<file path="src/rtl/key_buffer_ctrl.sv">
// Sequencer for the keypoint holding buffer between FAST/orientation and BRIEF.
// It tracks the raster position and buffer occupancy. It pushes arriving keypoints.
// It pops the oldest keypoint once its descriptor window has been fully scanned.
// At end of frame it drains whatever is left in the buffer.
module key_buffer_ctrl #(
   parameter int unsigned DEPTH      = 60,
   parameter int unsigned DELAY_ROWS = 15,
   parameter int unsigned IMG_W      = 640,
   parameter int unsigned IMG_H      = 480
) (
   input  logic        i_clk,
   input  logic        i_rst,
   input  logic        i_frame_start,
   input  logic        i_pix_valid,
   input  logic        i_key_valid,
   input  logic [9:0]  i_head_x,
   input  logic [9:0]  i_head_y,
   output logic        o_flag,
   output logic        o_hit,
   output logic [6:0]  o_occupancy,
   output logic [15:0] o_drop_cnt,
   output logic        o_frame_done,
   output logic        o_err
);

   localparam int unsigned XW = 10;
   localparam int unsigned YW = 10;
   localparam int unsigned OW = 7;
   localparam int unsigned DW = 16;
   localparam int unsigned CW = 11;

   localparam logic [XW-1:0] X_LAST  = XW'(IMG_W - 1);
   localparam logic [YW-1:0] Y_LAST  = YW'(IMG_H - 1);
   localparam logic [OW-1:0] OCC_MAX = OW'(DEPTH);
   localparam logic [CW-1:0] DELAY   = CW'(DELAY_ROWS);

   typedef enum logic [1:0] {
      ST_IDLE  = 2'd0,
      ST_RUN   = 2'd1,
      ST_FLUSH = 2'd2,
      ST_DONE  = 2'd3
   } state_t;

   state_t          state_q,  state_d;
   logic [XW-1:0]   cur_x_q,  cur_x_d;
   logic [YW-1:0]   cur_y_q,  cur_y_d;
   logic            settle_q, settle_d;
   logic            flag_q,   flag_d;
   logic            hit_q,    hit_d;
   logic [OW-1:0]   occ_q,    occ_d;
   logic [DW-1:0]   drop_q,   drop_d;
   logic            done_q,   done_d;
   logic            err_q,    err_d;

   logic [XW-1:0]   nxt_x_c;
   logic [YW-1:0]   nxt_y_c;
   logic            last_pix_c;
   logic [CW-1:0]   due_y_c;
   logic [CW-1:0]   cur_y_ext_c;
   logic            win_c;
   logic            pop_c;
   logic            push_c;

   // Raster position following the current one; wraps to (0,0) after the last pixel
   always_comb begin
      nxt_x_c    = cur_x_q + XW'(1);
      nxt_y_c    = cur_y_q;
      last_pix_c = (cur_x_q == X_LAST) && (cur_y_q == Y_LAST);
      if (cur_x_q == X_LAST) begin
         nxt_x_c = '0;
         nxt_y_c = (cur_y_q == Y_LAST) ? '0 : cur_y_q + YW'(1);
      end
   end

   // Head descriptor window complete: scan is at or past (head_x, head_y + DELAY_ROWS)
   always_comb begin
      due_y_c     = CW'(i_head_y) + DELAY;
      cur_y_ext_c = CW'(cur_y_q);
      win_c       = (cur_y_ext_c > due_y_c) ||
                    ((cur_y_ext_c == due_y_c) && (cur_x_q >= i_head_x));
   end

   // Next-state, push/pop decisions and registered output values
   always_comb begin
      state_d  = state_q;
      cur_x_d  = cur_x_q;
      cur_y_d  = cur_y_q;
      occ_d    = occ_q;
      drop_d   = drop_q;
      err_d    = err_q;
      done_d   = 1'b0;
      pop_c    = 1'b0;
      push_c   = 1'b0;

      case (state_q)
         ST_IDLE: begin
            // Start pixel is (0,0) and is consumed here; counters sit at (0,0) in IDLE
            if (i_frame_start && i_pix_valid) begin
               state_d = ST_RUN;
               cur_x_d = nxt_x_c;
               cur_y_d = nxt_y_c;
               drop_d  = '0;
            end
         end

         ST_RUN: begin
            if (i_frame_start) begin
               err_d = 1'b1;
            end
            pop_c = (occ_q != '0) && !settle_q && win_c;
            if (i_pix_valid) begin
               if (i_key_valid) begin
                  if ((occ_q < OCC_MAX) || pop_c) begin
                     push_c = 1'b1;
                  end else if (drop_q != '1) begin
                     drop_d = drop_q + DW'(1);
                  end
               end
               cur_x_d = nxt_x_c;
               cur_y_d = nxt_y_c;
               if (last_pix_c) begin
                  state_d = ST_FLUSH;
               end
            end
         end

         ST_FLUSH: begin
            if (i_frame_start) begin
               err_d = 1'b1;
            end
            // Drain one entry per two cycles; finish once empty and the last pop has settled
            if (!settle_q) begin
               if (occ_q != '0) begin
                  pop_c = 1'b1;
               end else begin
                  state_d = ST_DONE;
                  done_d  = 1'b1;
               end
            end
         end

         ST_DONE: begin
            if (i_frame_start) begin
               err_d = 1'b1;
            end
            state_d = ST_IDLE;
         end

         default: begin
            state_d = ST_IDLE;
         end
      endcase

      flag_d   = push_c;
      hit_d    = pop_c;
      settle_d = pop_c;

      if (push_c && !pop_c) begin
         occ_d = occ_q + OW'(1);
      end else if (pop_c && !push_c) begin
         occ_d = occ_q - OW'(1);
      end
   end

   // State and output registers
   always_ff @(posedge i_clk or posedge i_rst) begin
      if (i_rst) begin
         state_q  <= ST_IDLE;
         cur_x_q  <= '0;
         cur_y_q  <= '0;
         settle_q <= 1'b0;
         flag_q   <= 1'b0;
         hit_q    <= 1'b0;
         occ_q    <= '0;
         drop_q   <= '0;
         done_q   <= 1'b0;
         err_q    <= 1'b0;
      end else begin
         state_q  <= state_d;
         cur_x_q  <= cur_x_d;
         cur_y_q  <= cur_y_d;
         settle_q <= settle_d;
         flag_q   <= flag_d;
         hit_q    <= hit_d;
         occ_q    <= occ_d;
         drop_q   <= drop_d;
         done_q   <= done_d;
         err_q    <= err_d;
      end
   end

   assign o_flag       = flag_q;
   assign o_hit        = hit_q;
   assign o_occupancy  = occ_q;
   assign o_drop_cnt   = drop_q;
   assign o_frame_done = done_q;
   assign o_err        = err_q;

endmodule

</file>
<file path="config.mk">
export PLATFORM = asap7
export DESIGN_NAME = key_buffer_ctrl
export DESIGN_NICKNAME = d
export VERILOG_FILES = /design/src/rtl/key_buffer_ctrl.sv
export SDC_FILE = /design/constraint.sdc
export NUM_CORES = 1
export LEC_CHECK = 0
export ABC_AREA = 1
export BUFFER_PORTS_ARGS = -buffer_cell BUFx4_ASAP7_75t_R
export CAP_MARGIN = 20
export CORE_MARGIN = 1
export CORE_UTILIZATION = 45
export CORNER = TC
export DETAILED_ROUTE_END_ITERATION = 8
export PLACE_DENSITY = 0.66
export SLEW_MARGIN = 25
export SYNTH_ARGS = -nofsm -noshare
export SYNTH_HDL_FRONTEND = slang
export SYNTH_SLANG_ARGS = --single-unit
</file>
<file path="constraint.sdc">
# times in ps, capacitances in fF
create_clock -name i_clk -period 1065 [get_ports i_clk]
set_clock_uncertainty 5 [all_clocks]
set_input_delay 213 -clock i_clk [delete_from_list [all_inputs] [get_ports i_clk]]
set_output_delay 213 -clock i_clk [all_outputs]
set_load 2 [all_outputs]
</file>
==> metrics.txt, run 1 <==
status=finished, final reports clean; Antenna Nets Post-Route=0; Chip Height=13.57 um; Clock Power Share=a little under an eighth; unrepaired setup endpoints after global routing=false; vias=a little over 4000; Yosys top cell by area=DFFASRHQNx1; switching share of power=46.68%; CP max FO=9; Tot GR Track Use=7.575%; I/O pins=52; CTS Buf Count=5; # port buffers=51; Max clock buf depth=2; number of distinct library cells after synthesis=38; FFs w/ async S/R, synth=100.0%; total wire length=1061 um; Seq pwr share=between 20% and 30%; post-CTS setup buffer count=0; H-Tree Depth=2; layout cell share with drive strength beyond 1=roughly a quarter; Peak Freq=1.526 GHz; CORE AREA=130.4 sq um; Slew @ Worst Pin=between 200 and 250 ps; DRT iter0 DRCs=102; count leader, synth=INVx1; sequential share of the synthesized area=30.84%; GRT overflow=0; GPL Wtd Cong=0.5392; Internal Power=around 0.15 mW; hpwl dp=a little under 900 um; Clk Latency, worst-skew pair=between 60 and 70 ps; Site Rows=42; clk sink count=just under 50; Leak Pwr=52.52 nW; via density per instance=6.151; Layout area overhead=16.99%; TritonRoute pass-1 iters=2; TritonCTS clock tree=built; Final Non-Filler Cells=676; Synth Cell Area=60.23 sq um; Post-layout nets=between 600 and 700; Remaining DRCs=0; Hold Fails Final Rpt=0; synthesized area per cell=0.1229 sq um; Commonest cells post-synth=100 x INVx1, 49 x DFFASRHQNx1, 48 x NOR2x1; number of placed instances, taps included=668; largest net degree at the start of global routing=50; setup_tns=0 ps; critical path arrival=692 ps; # fillers=717; post-cts resize count=0; post-route cell area=70.47 sq um; Ant. Diodes=0; Critical Path RT=about 1100 ps; final-report max-slew violation count=0; die width=approximately 14 um; setup violators final=0; Synth top area share=a little under a third; fin crit period=~660 ps; Synth area leaders=DFFASRHQNx1 31%, XOR2x2 8.0%, INVx1 7.3%; vias in the first global route=between 4000 and 5000; cts hold-fix bufs=0; first-pass GRT wire length=between 1500 and 2000 um; logic gate share of total power=59.1%; Hold/Removal Path Class=flip-flop to flip-flop; post-DR wirelength/cell=approximately 1.6 um; Post-DP Area=69.55 sq um; switching pwr=0.1275 mW; Tcrit/Tclk final=61.53%; Seq cells post-synth=49; top_reg_cell synth=DFFASRHQNx1; clock root buffer=BUFx4; clk slew on worst S/H paths=30 ps; worst hold slack=50.45 ps; initial core utilization=46.18%; cell count after synthesis=490; power density over the cells=3875 nW/um^2; Max-slew headroom=33.43%; Worst Path Class, Setup=primary input to flip-flop; max_cap viols=0; crit path capture type=flip-flop; startpoint types=primary input; die area=184.1 sq um; yosys warns=1; VDD IR-drop max=1203 uV
-- cell type report --
type | instances | area, sq um | area share (%)
clock inverter | 2 | 0.2041 | 0.2897
sequential | 49 | 18.57 | 26.36
clock buffer | 6 | 0.7144 | 1.014
inverter | 104 | 4.680 | 6.642
timing repair buffer | 51 | 5.205 | 7.387
tap | 84 | 2.449 | 3.476
multi-input combinational | 331 | 36.49 | 51.79
tie | 49 | 2.143 | 3.042
-- worst max-delay path: stages --
cell and delay, ps:
BUFx4 24, NOR2x2 22, NAND2x2 38, NAND3x2 26
NAND2x1 25, AOI21x1 20, NAND2x1 27, NOR2x2 23
NAND2x2 20, INVx2 11, NOR2x2 13, NOR2x1 14
OAI21x1 45, INVx5 23, NOR2x2 25, FAx1 24
INVx1 21, NOR2x1 21, AOI22x1 22, XOR2x1 13
AOI21x1 13
-- flip-flops by register name, indices dropped and copies added (netlist names) --
signal and flops:
o_err 1, o_frame_done 1, o_hit 1, o_occupancy 7
o_drop_cnt 16, state_q 2, o_flag 1, cur_x_q 10
cur_y_q 10
-- cells by family (layout without fill, tap and decap cells) --
| kind of cell | count (synthesis) | in the layout | share of synthesized area [%] |
|---|---|---|---|
| DFF | 49 | 49 | 30.84 |
| xor gates and xnor gates | 36 | 36 | 9.731 |
| buffers and inverters | 109 | 163 | 8.497 |
| AOI/OAI and AO/OA | 94 | 94 | 16.82 |
| other | 1 | 49 | 0.07262 |
| and+or+nand+nor | 198 | 198 | 33.26 |
| adders and majority gates | 3 | 3 | 0.7746 |
-- path summary, 6_finish.rpt --
kind / endpoint / depth (start not counted) / start / slack, ps
min: o_err / 1 / o_err / 50
min in group asynchronous: cur_x_q[0] / 2 / i_rst / 202
min reg2reg: o_err / 1 / o_err / 50
max in group asynchronous: cur_y_q[0] / 2 / i_rst / 811
max reg2reg: o_drop_cnt[15] / 18 / o_drop_cnt[2] / 494
max: o_occupancy[4] / 21 / i_head_y[0] / 410
-- cell usage in the layout, fill, tap and decap left out, drive strengths merged --
cell,n
AND3,24
OA21,5
AOI211,2
NOR2,54
DFFASRHQN,49
OAI22,1
AOI21,20
XNOR2,1
MAJ,2
OAI21,28
NAND2,51
AND4,6
XOR2,35
TIEHI,49
AND2,23
AO21,34
AOI22,2
INV,106
OR2,1
FA,1
BUF,57
OA211,2
AND5,2
NOR3,6
OR4,2
OR3,16
NAND3,13
-- routing by layer --
metal  vias to the layer above  track usage (%)  wire length (um)
M7                           -                0                 0
M6                           0                0                 0
M5                           0            1.929                33
M4                          33            1.978                81
M3                         173            15.89               540
M2                        2272            17.05               406
M1                        1680                -                 -
-- power by group through the flow --
stage | Clock (mW) | Combinational, mW | Sequential, mW
after global routing | 0.0348 | 0.170 | 0.0805
after detailed placement | 0 | 0.162 | 0.0806
after CTS | 0.0334 | 0.163 | 0.0791
after global placement | 0 | 0.161 | 0.0804
final | 0.0327 | 0.161 | 0.0791
after floorplan | 0 | 0.137 | 0.0776
-- stage by stage --
stage / power (mW) / util (%) / worst slack (ps)
CTS: 0.2753 / 54.02 / 412.9
floorplan: 0.2150 / - / 410.2
detailed placement: 0.2429 / 53.32 / 345.3
global route: 0.2855 / 54.02 / 388.9
global placement: 0.2413 / 53.32 / 356.5
finish: 0.2730 / 54.02 / 409.7
No activity file was read; power rests on OpenSTA's default activity.
==> inputs of run 2 (changes only) <==
PLACE_DENSITY = 0.68   (was 0.66)
clock period = 559 ps   (was 1065 ps; I/O delays follow)
==> metrics.txt, run 2 (synthesized netlist as in run 1, its figures left out) <==
die width=13.57 um (unchanged); via density per instance=6.151 (about the same); Largest register FFs=16 (unchanged); Remaining DRCs=0 (unchanged); logic gate share of total power=61.9% (+2.8 points); setup_tns=0 ps (unchanged); layout cell share with drive strength beyond 1=28.37% (+3.9 points); Seq pwr share=27.5% (-1.5 points); total wire length=1080 um (+1.8%); cts hold-fix bufs=0 (unchanged); final-report max-slew violation count=0 (unchanged); CORE AREA=130.4 sq um (unchanged); worst hold slack=49.84 ps (-0.6071 ps); CP max FO=13 (+4); worst-path cell chain=INVx1, AND3x1, AND2x2, NAND2x1, NOR2x1, NAND2x1, NOR2x1, NAND2x1, NOR2x1, NAND2x1, NOR2x1, NAND2x1, NOR2x1, AND3x1, OR3x1, INVx2, AND2x2, OA21x2; GPL Wtd Cong=0.5124 (-5.0%); Largest delay share family, worst path=simple AND/OR/NAND/NOR gates; max_cap viols=0 (unchanged); clk slew on worst S/H paths=30 ps (about the same); commonest non-fill, non-tap cells in the layout=99 x INVx1, 56 x BUFx4, 49 x DFFASRHQNx1, 49 x TIEHIx1, 48 x NOR2x1; Tcrit/Tclk final=roughly 90%; post-CTS setup buffer count=0 (unchanged); critical path arrival=550 ps (-142 ps); Chip Height=13.57 um (unchanged); Clk Latency, worst-skew pair=61 ps (about the same); post-route cell area=73.60 sq um (+4.4%); H-Tree Depth=2 (unchanged); VDD IR-drop max=2634 uV (+120%); vias=4355 (+4.7%); # port buffers=51 (unchanged); unrepaired setup endpoints after global routing=false; status=finished, final reports clean; GRT overflow=0 (unchanged); Leak Pwr=57.10 nW (+8.7%); clock root buffer=BUFx4; CTS Buf Count=5 (unchanged); Layout area overhead=22.20%; switching pwr=0.2515 mW (+97%); die area=184.1 sq um (unchanged); startpoint types=flip-flop; Post-layout nets=649 (+5.2%); Tot GR Track Use=7.727% (+0.15 points); number of placed instances, taps included=700 (+4.8%); fin util=56.43% (+2.4 points); I/O pins=52 (unchanged); setup violators final=0 (unchanged); Max-slew headroom=32.57% (-0.87 points); crit path capture type=flip-flop; total power=0.5463 mW (+100%); TritonCTS clock tree=built; Critical Path RT=598 ps (-503 ps); Buf/Inv on CP=2 (-2); Peak Freq=1.960 GHz; Post-DP Area=72.58 sq um (+4.4%); # fillers=721 (+0.56%); clk sink count=49 (unchanged); Clock Power Share=10.5% (-1.5 points); post-cts resize count=0 (unchanged); Worst Path Class, Setup=flip-flop to flip-flop; TritonRoute pass-1 iters=3 (+1); hpwl dp=885.6 um (+1.9%); Final WS setup=48.82 ps (-360.9 ps); commonest non-fill, non-tap cell in the layout=INVx1; Antenna Nets Post-Route=0 (unchanged); Crit-path slowest cell=DFFASRHQNx1; Final Non-Filler Cells=708 (+4.7%); fin crit period=around 510 ps; power density over the cells=7423 nW/um^2 (+92%); Slew @ Worst Pin=215.8 ps (+2.773 ps); Site Rows=42 (unchanged); post-DR wirelength/cell=1.525 um (-2.8%); vias in the first global route=4304 (+5.7%); switching share of power=46.03% (-0.65 points); Internal Power=0.2948 mW (+100%); largest net degree at the start of global routing=50 (unchanged); dpl ws=-11.26 ps (-356.5 ps); Hold Fails Final Rpt=0 (unchanged); first-pass GRT wire length=1886 um (+3.5%); initial core utilization=46.18% (unchanged); Hold/Removal Path Class=flip-flop to flip-flop; Ant. Diodes=0 (unchanged); DRT iter0 DRCs=50 (-51%); max incr delay on CP=79 ps (+35 ps); Max clock buf depth=2 (unchanged)
run 2: path summary, 6_finish.rpt:
| kind | start | end | slack (ps) | cells past startpoint |
|---|---|---|---|---|
| min in group asynchronous | i_rst | o_drop_cnt[5] | 103 | 2 |
| min | o_err | o_err | 50 | 1 |
| min reg2reg | o_err | o_err | 50 | 1 |
| max in group asynchronous | i_rst | o_flag | 407 | 2 |
| max | o_drop_cnt[2] | o_drop_cnt[15] | 49 | 18 |
| max reg2reg | o_drop_cnt[2] | o_drop_cnt[15] | 49 | 18 |
run 2: layout make-up:
cell class	instances	area (sq um)	share of cell area (%)
multi-input cells	331	36.49	49.58
flip-flops and latches	49	18.57	25.24
repair buffers	83	8.238	11.19
inverters	104	4.680	6.359
well taps	84	2.449	3.328
tie cells	49	2.143	2.912
clock buffers	5	0.5103	0.6933
clock inverters	3	0.5103	0.6933
run 2: layer usage:
metal / global-route usage [%] / wire (um) / part of all wire [%] / up-vias
M7: 0 / 0 / 0 / -
M6: 0 / 0 / 0 / 0
M5: 1.860 / 32 / 3.0 / 0
M4: 2.087 / 83 / 7.7 / 37
M3: 16.33 / 545 / 50 / 174
M2: 17.26 / 419 / 39 / 2398
M1: - / - / - / 1746
run 2: worst reg2reg max path, stage delays in order, from the launching register on:
cell	delay (ps)
DFFASRHQNx1	79
INVx1	19
AND3x1	24
AND2x2	24
NAND2x1	19
NOR2x1	19
NAND2x1	21
NOR2x1	19
NAND2x1	23
NOR2x1	15
NAND2x1	21
NOR2x1	22
NAND2x1	18
NOR2x1	14
AND3x1	23
OR3x1	40
INVx2	34
AND2x2	33
OA21x2	22
run 2: power groups by stage:
stage	logic, mW	clock network [mW]	registers [mW]
detailed placement	0.339	0	0.154
finish	0.338	0.0575	0.150
CTS	0.341	0.0588	0.151
floorplan	0.262	0	0.148
global route	0.356	0.0614	0.153
global placement	0.336	0	0.153
==> inputs of run 3 (changes only) <==
ABC_AREA = 0   (was 1)
PLACE_DENSITY = 0.69   (was 0.68)
==> metrics.txt, run 3 <==
unrepaired setup endpoints after global routing=false; Ant. Diodes=0 (unchanged); setup violators final=0 (unchanged); R2R depth=13 (-5); cts hold-fix bufs=0 (unchanged); fin crit period=501.2 ps (-8.978 ps); flip-flop and latch area=18.57 sq um (unchanged); max incr delay on CP=53 ps (-26 ps); Max clock buf depth=2 (unchanged); Internal Power=0.2789 mW (-5.4%); post-DR wirelength/cell=1.628 um (+6.7%); Largest register FFs=16 (unchanged); Yosys top cell by area=DFFASRHQNx1; H-Tree Depth=2 (unchanged); Peak Freq=1.995 GHz (+1.8%); Synth top area share=36.30% (+5.5 points); # fillers=627 (-13%); FFs w/ async S/R, synth=100.0% (unchanged); switching pwr=0.1675 mW (-33%); status=finished, final reports clean; startpoint types=primary input; Layout area overhead=20.40%; Hold/Removal Path Class=flip-flop to flip-flop; Hold Crit Depth=1 (unchanged); I/O pins=52 (unchanged); synthesized area per cell=0.1340 sq um (+9.0%); worst hold slack=56.60 ps (+6.757 ps); area occupied by multi-input gates=28.64 sq um (-22%); commonest non-fill, non-tap cells in the layout=56 x BUFx4, 55 x INVx1, 49 x DFFASRHQNx1, 49 x TIEHIx1, 30 x OR3x1; largest net degree at the start of global routing=50 (unchanged); R2R setup slack=64 ps (+15 ps); Critical Path RT=593 ps (-5 ps); CP max FO=6 (-7); TritonRoute pass-1 iters=3 (unchanged); Site Rows=39 (-7.1%); vias in the first global route=3588 (-17%); clk sink count=49 (unchanged); count leader, synth=INVx1; number of distinct library cells after synthesis=39 (+2.6%); TritonCTS clock tree=built; post-CTS setup buffer count=0 (unchanged); hold path start=o_drop_cnt[15]; initial core utilization=45.69% (-0.49 points); Antenna Nets Post-Route=0 (unchanged); GPL Wtd Cong=0.5411 (+5.6%); Buf/Inv on CP=3 (+1); commonest non-fill, non-tap cell in the layout=BUFx4; CORE AREA=112.0 sq um (-14%); Post-DP Area=60.61 sq um (-16%); GRT overflow=0 (unchanged); Reg-to-Reg End=o_occupancy[4]; Tot GR Track Use=7.147% (-0.58 points); Crit-path slowest cell=OR5x1; Clk Latency, worst-skew pair=59 ps (about the same); die width=12.66 um (-6.7%); Synth area leaders=DFFASRHQNx1 36%, OR3x1 5.1%, INVx1 4.8%; Crit Reg-Reg Startpoint=cur_x_q[5]; Remaining DRCs=0 (unchanged); critical path arrival=536 ps (-14 ps); Max-slew headroom=32.43% (-0.14 points); Slew @ Worst Pin=216.2 ps (+0.4418 ps); sequential share of the synthesized area=36.30% (+5.5 points); post-cts resize count=0 (unchanged); adder-cell share of the synthesized area=0.6553% (-0.12 points); vias=3765 (-14%); worst-path cell chain=BUFx4, OR4x1, BUFx3, NAND2x1, AOI211x1, AND3x1, AND5x1, OR5x1, OA21x2, NOR2x2, FAx1, INVx1, AND5x1, AO21x1, XNOR2x1; Seq cells post-synth=49 (unchanged); Leak Pwr=52.27 nW (-8.5%); total wire length=923 um (-15%); yosys warns=1 (unchanged); cell count after synthesis=382 (-22%); first-pass GRT wire length=1581 um (-16%); hold endpoint=o_drop_cnt[15]; Hold Fails Final Rpt=0 (unchanged); crit path capture type=flip-flop; fin util=55.00% (-1.4 points); VDD IR-drop max=3559 uV (+35%); setup_tns=0 ps (unchanged); hpwl dp=729 um (-18%); via density per instance=6.640 (+8.0%); logic gate share of total power=47.3% (-15 points); die area=160.4 sq um (-13%); power density over the cells=7245 nW/um^2 (-2.4%); max_cap viols=0 (unchanged); Clock Power Share=14.8% (+4.3 points); switching share of power=37.51% (-8.5 points); Largest delay share family, worst path=simple AND/OR/NAND/NOR gates; clock root buffer=BUFx4; final-report max-slew violation count=0 (unchanged); post-route cell area=61.62 sq um (-16%); Synth Cell Area=51.18 sq um (-15%); Worst Path Class, Setup=primary input to flip-flop; Post-layout nets=514 (-21%); Commonest cells post-synth=56 x INVx1, 49 x DFFASRHQNx1, 30 x OR3x1; main combinational cell family by area after synthesis=simple AND/OR/NAND/NOR gates; top_reg_cell synth=DFFASRHQNx1; Compound-Gate Fraction of Synth Area=21.28% (+4.5 points); layout cell share with drive strength beyond 1=33.13% (+4.8 points); Tcrit/Tclk final=89.66% (-1.6 points); critical path's most frequent cell=AND5x1; DRT iter0 DRCs=131 (+160%); xor/xnor share of the synthesized area=9.202% (-0.53 points); clk slew on worst S/H paths=30 ps (about the same); dpl ws=-6.854 ps (+4.409 ps); CTS Buf Count=5 (unchanged); # port buffers=51 (unchanged); post-synthesis simple-gate area fraction=24.81% (-8.4 points); Chip Height=12.66 um (-6.7%); Seq pwr share=37.9% (+10 points); Final WS setup=57.80 ps (+8.978 ps)
## run 3: how the worst max path moves through the flow
stage                      startpoint             end  slack (ps)  depth (start not counted)
after global placement    i_head_y[3]  o_occupancy[4]           3                         15
after detailed placement  i_head_y[3]  o_occupancy[4]          -7                         15
after floorplan           i_head_y[6]  o_occupancy[4]          15                         14
after global routing      i_head_y[3]  o_occupancy[4]          45                         15
after CTS                 i_head_y[3]  o_occupancy[4]          60                         15
final                     i_head_y[3]  o_occupancy[4]          58                         15
## run 3: metrics by stage
step	cells	total power, mW
floorplan	430	0.3262
global placement	559	0.3817
detailed placement	559	0.3845
CTS	567	0.4490
global route	567	0.4634
finish	567	0.4464
## run 3: cells by family (layout without fill, tap and decap cells)
logic type      Yosys count  in the layout
xor+xnor                 29             29
fa+ha+maj                 2              2
buf+inv                  71            130
flops                    49             49
other cells               1             49
compound gates           94             94
simple gates            136            136
## run 3: power by group through the flow
| stage | Clock (mW) | Sequential (mW) | Combinational [mW] |
|---|---|---|---|
| 2_1_floorplan | 0 | 0.167 | 0.160 |
| 3_3_place_gp | 0 | 0.172 | 0.209 |
| 3_5_place_dp | 0 | 0.173 | 0.212 |
| 4_1_cts | 0.0668 | 0.170 | 0.212 |
| 5_1_grt | 0.0700 | 0.173 | 0.221 |
| 6_report | 0.0660 | 0.169 | 0.211 |
## run 3: metal layers
| layer | GRT usage (%) | routed length (um) |
|---|---|---|
| M3 | 14.43 | 465 |
| M5 | 1.496 | 21 |
| M7 | 0 | 0 |
| M2 | 16.98 | 368 |
| M4 | 2.037 | 68 |
| M6 | 0 | 0 |
## run 3: layout make-up
class / instances / area share, %
Multi-Input combinational cell: 261 / 46.47
Sequential cell: 49 / 30.15
Timing Repair Buffer: 66 / 10.58
Inverter: 56 / 3.999
Tap cell: 78 / 3.691
Tie cell: 49 / 3.478
Clock buffer: 7 / 1.491
Clock inverter: 1 / 0.1420
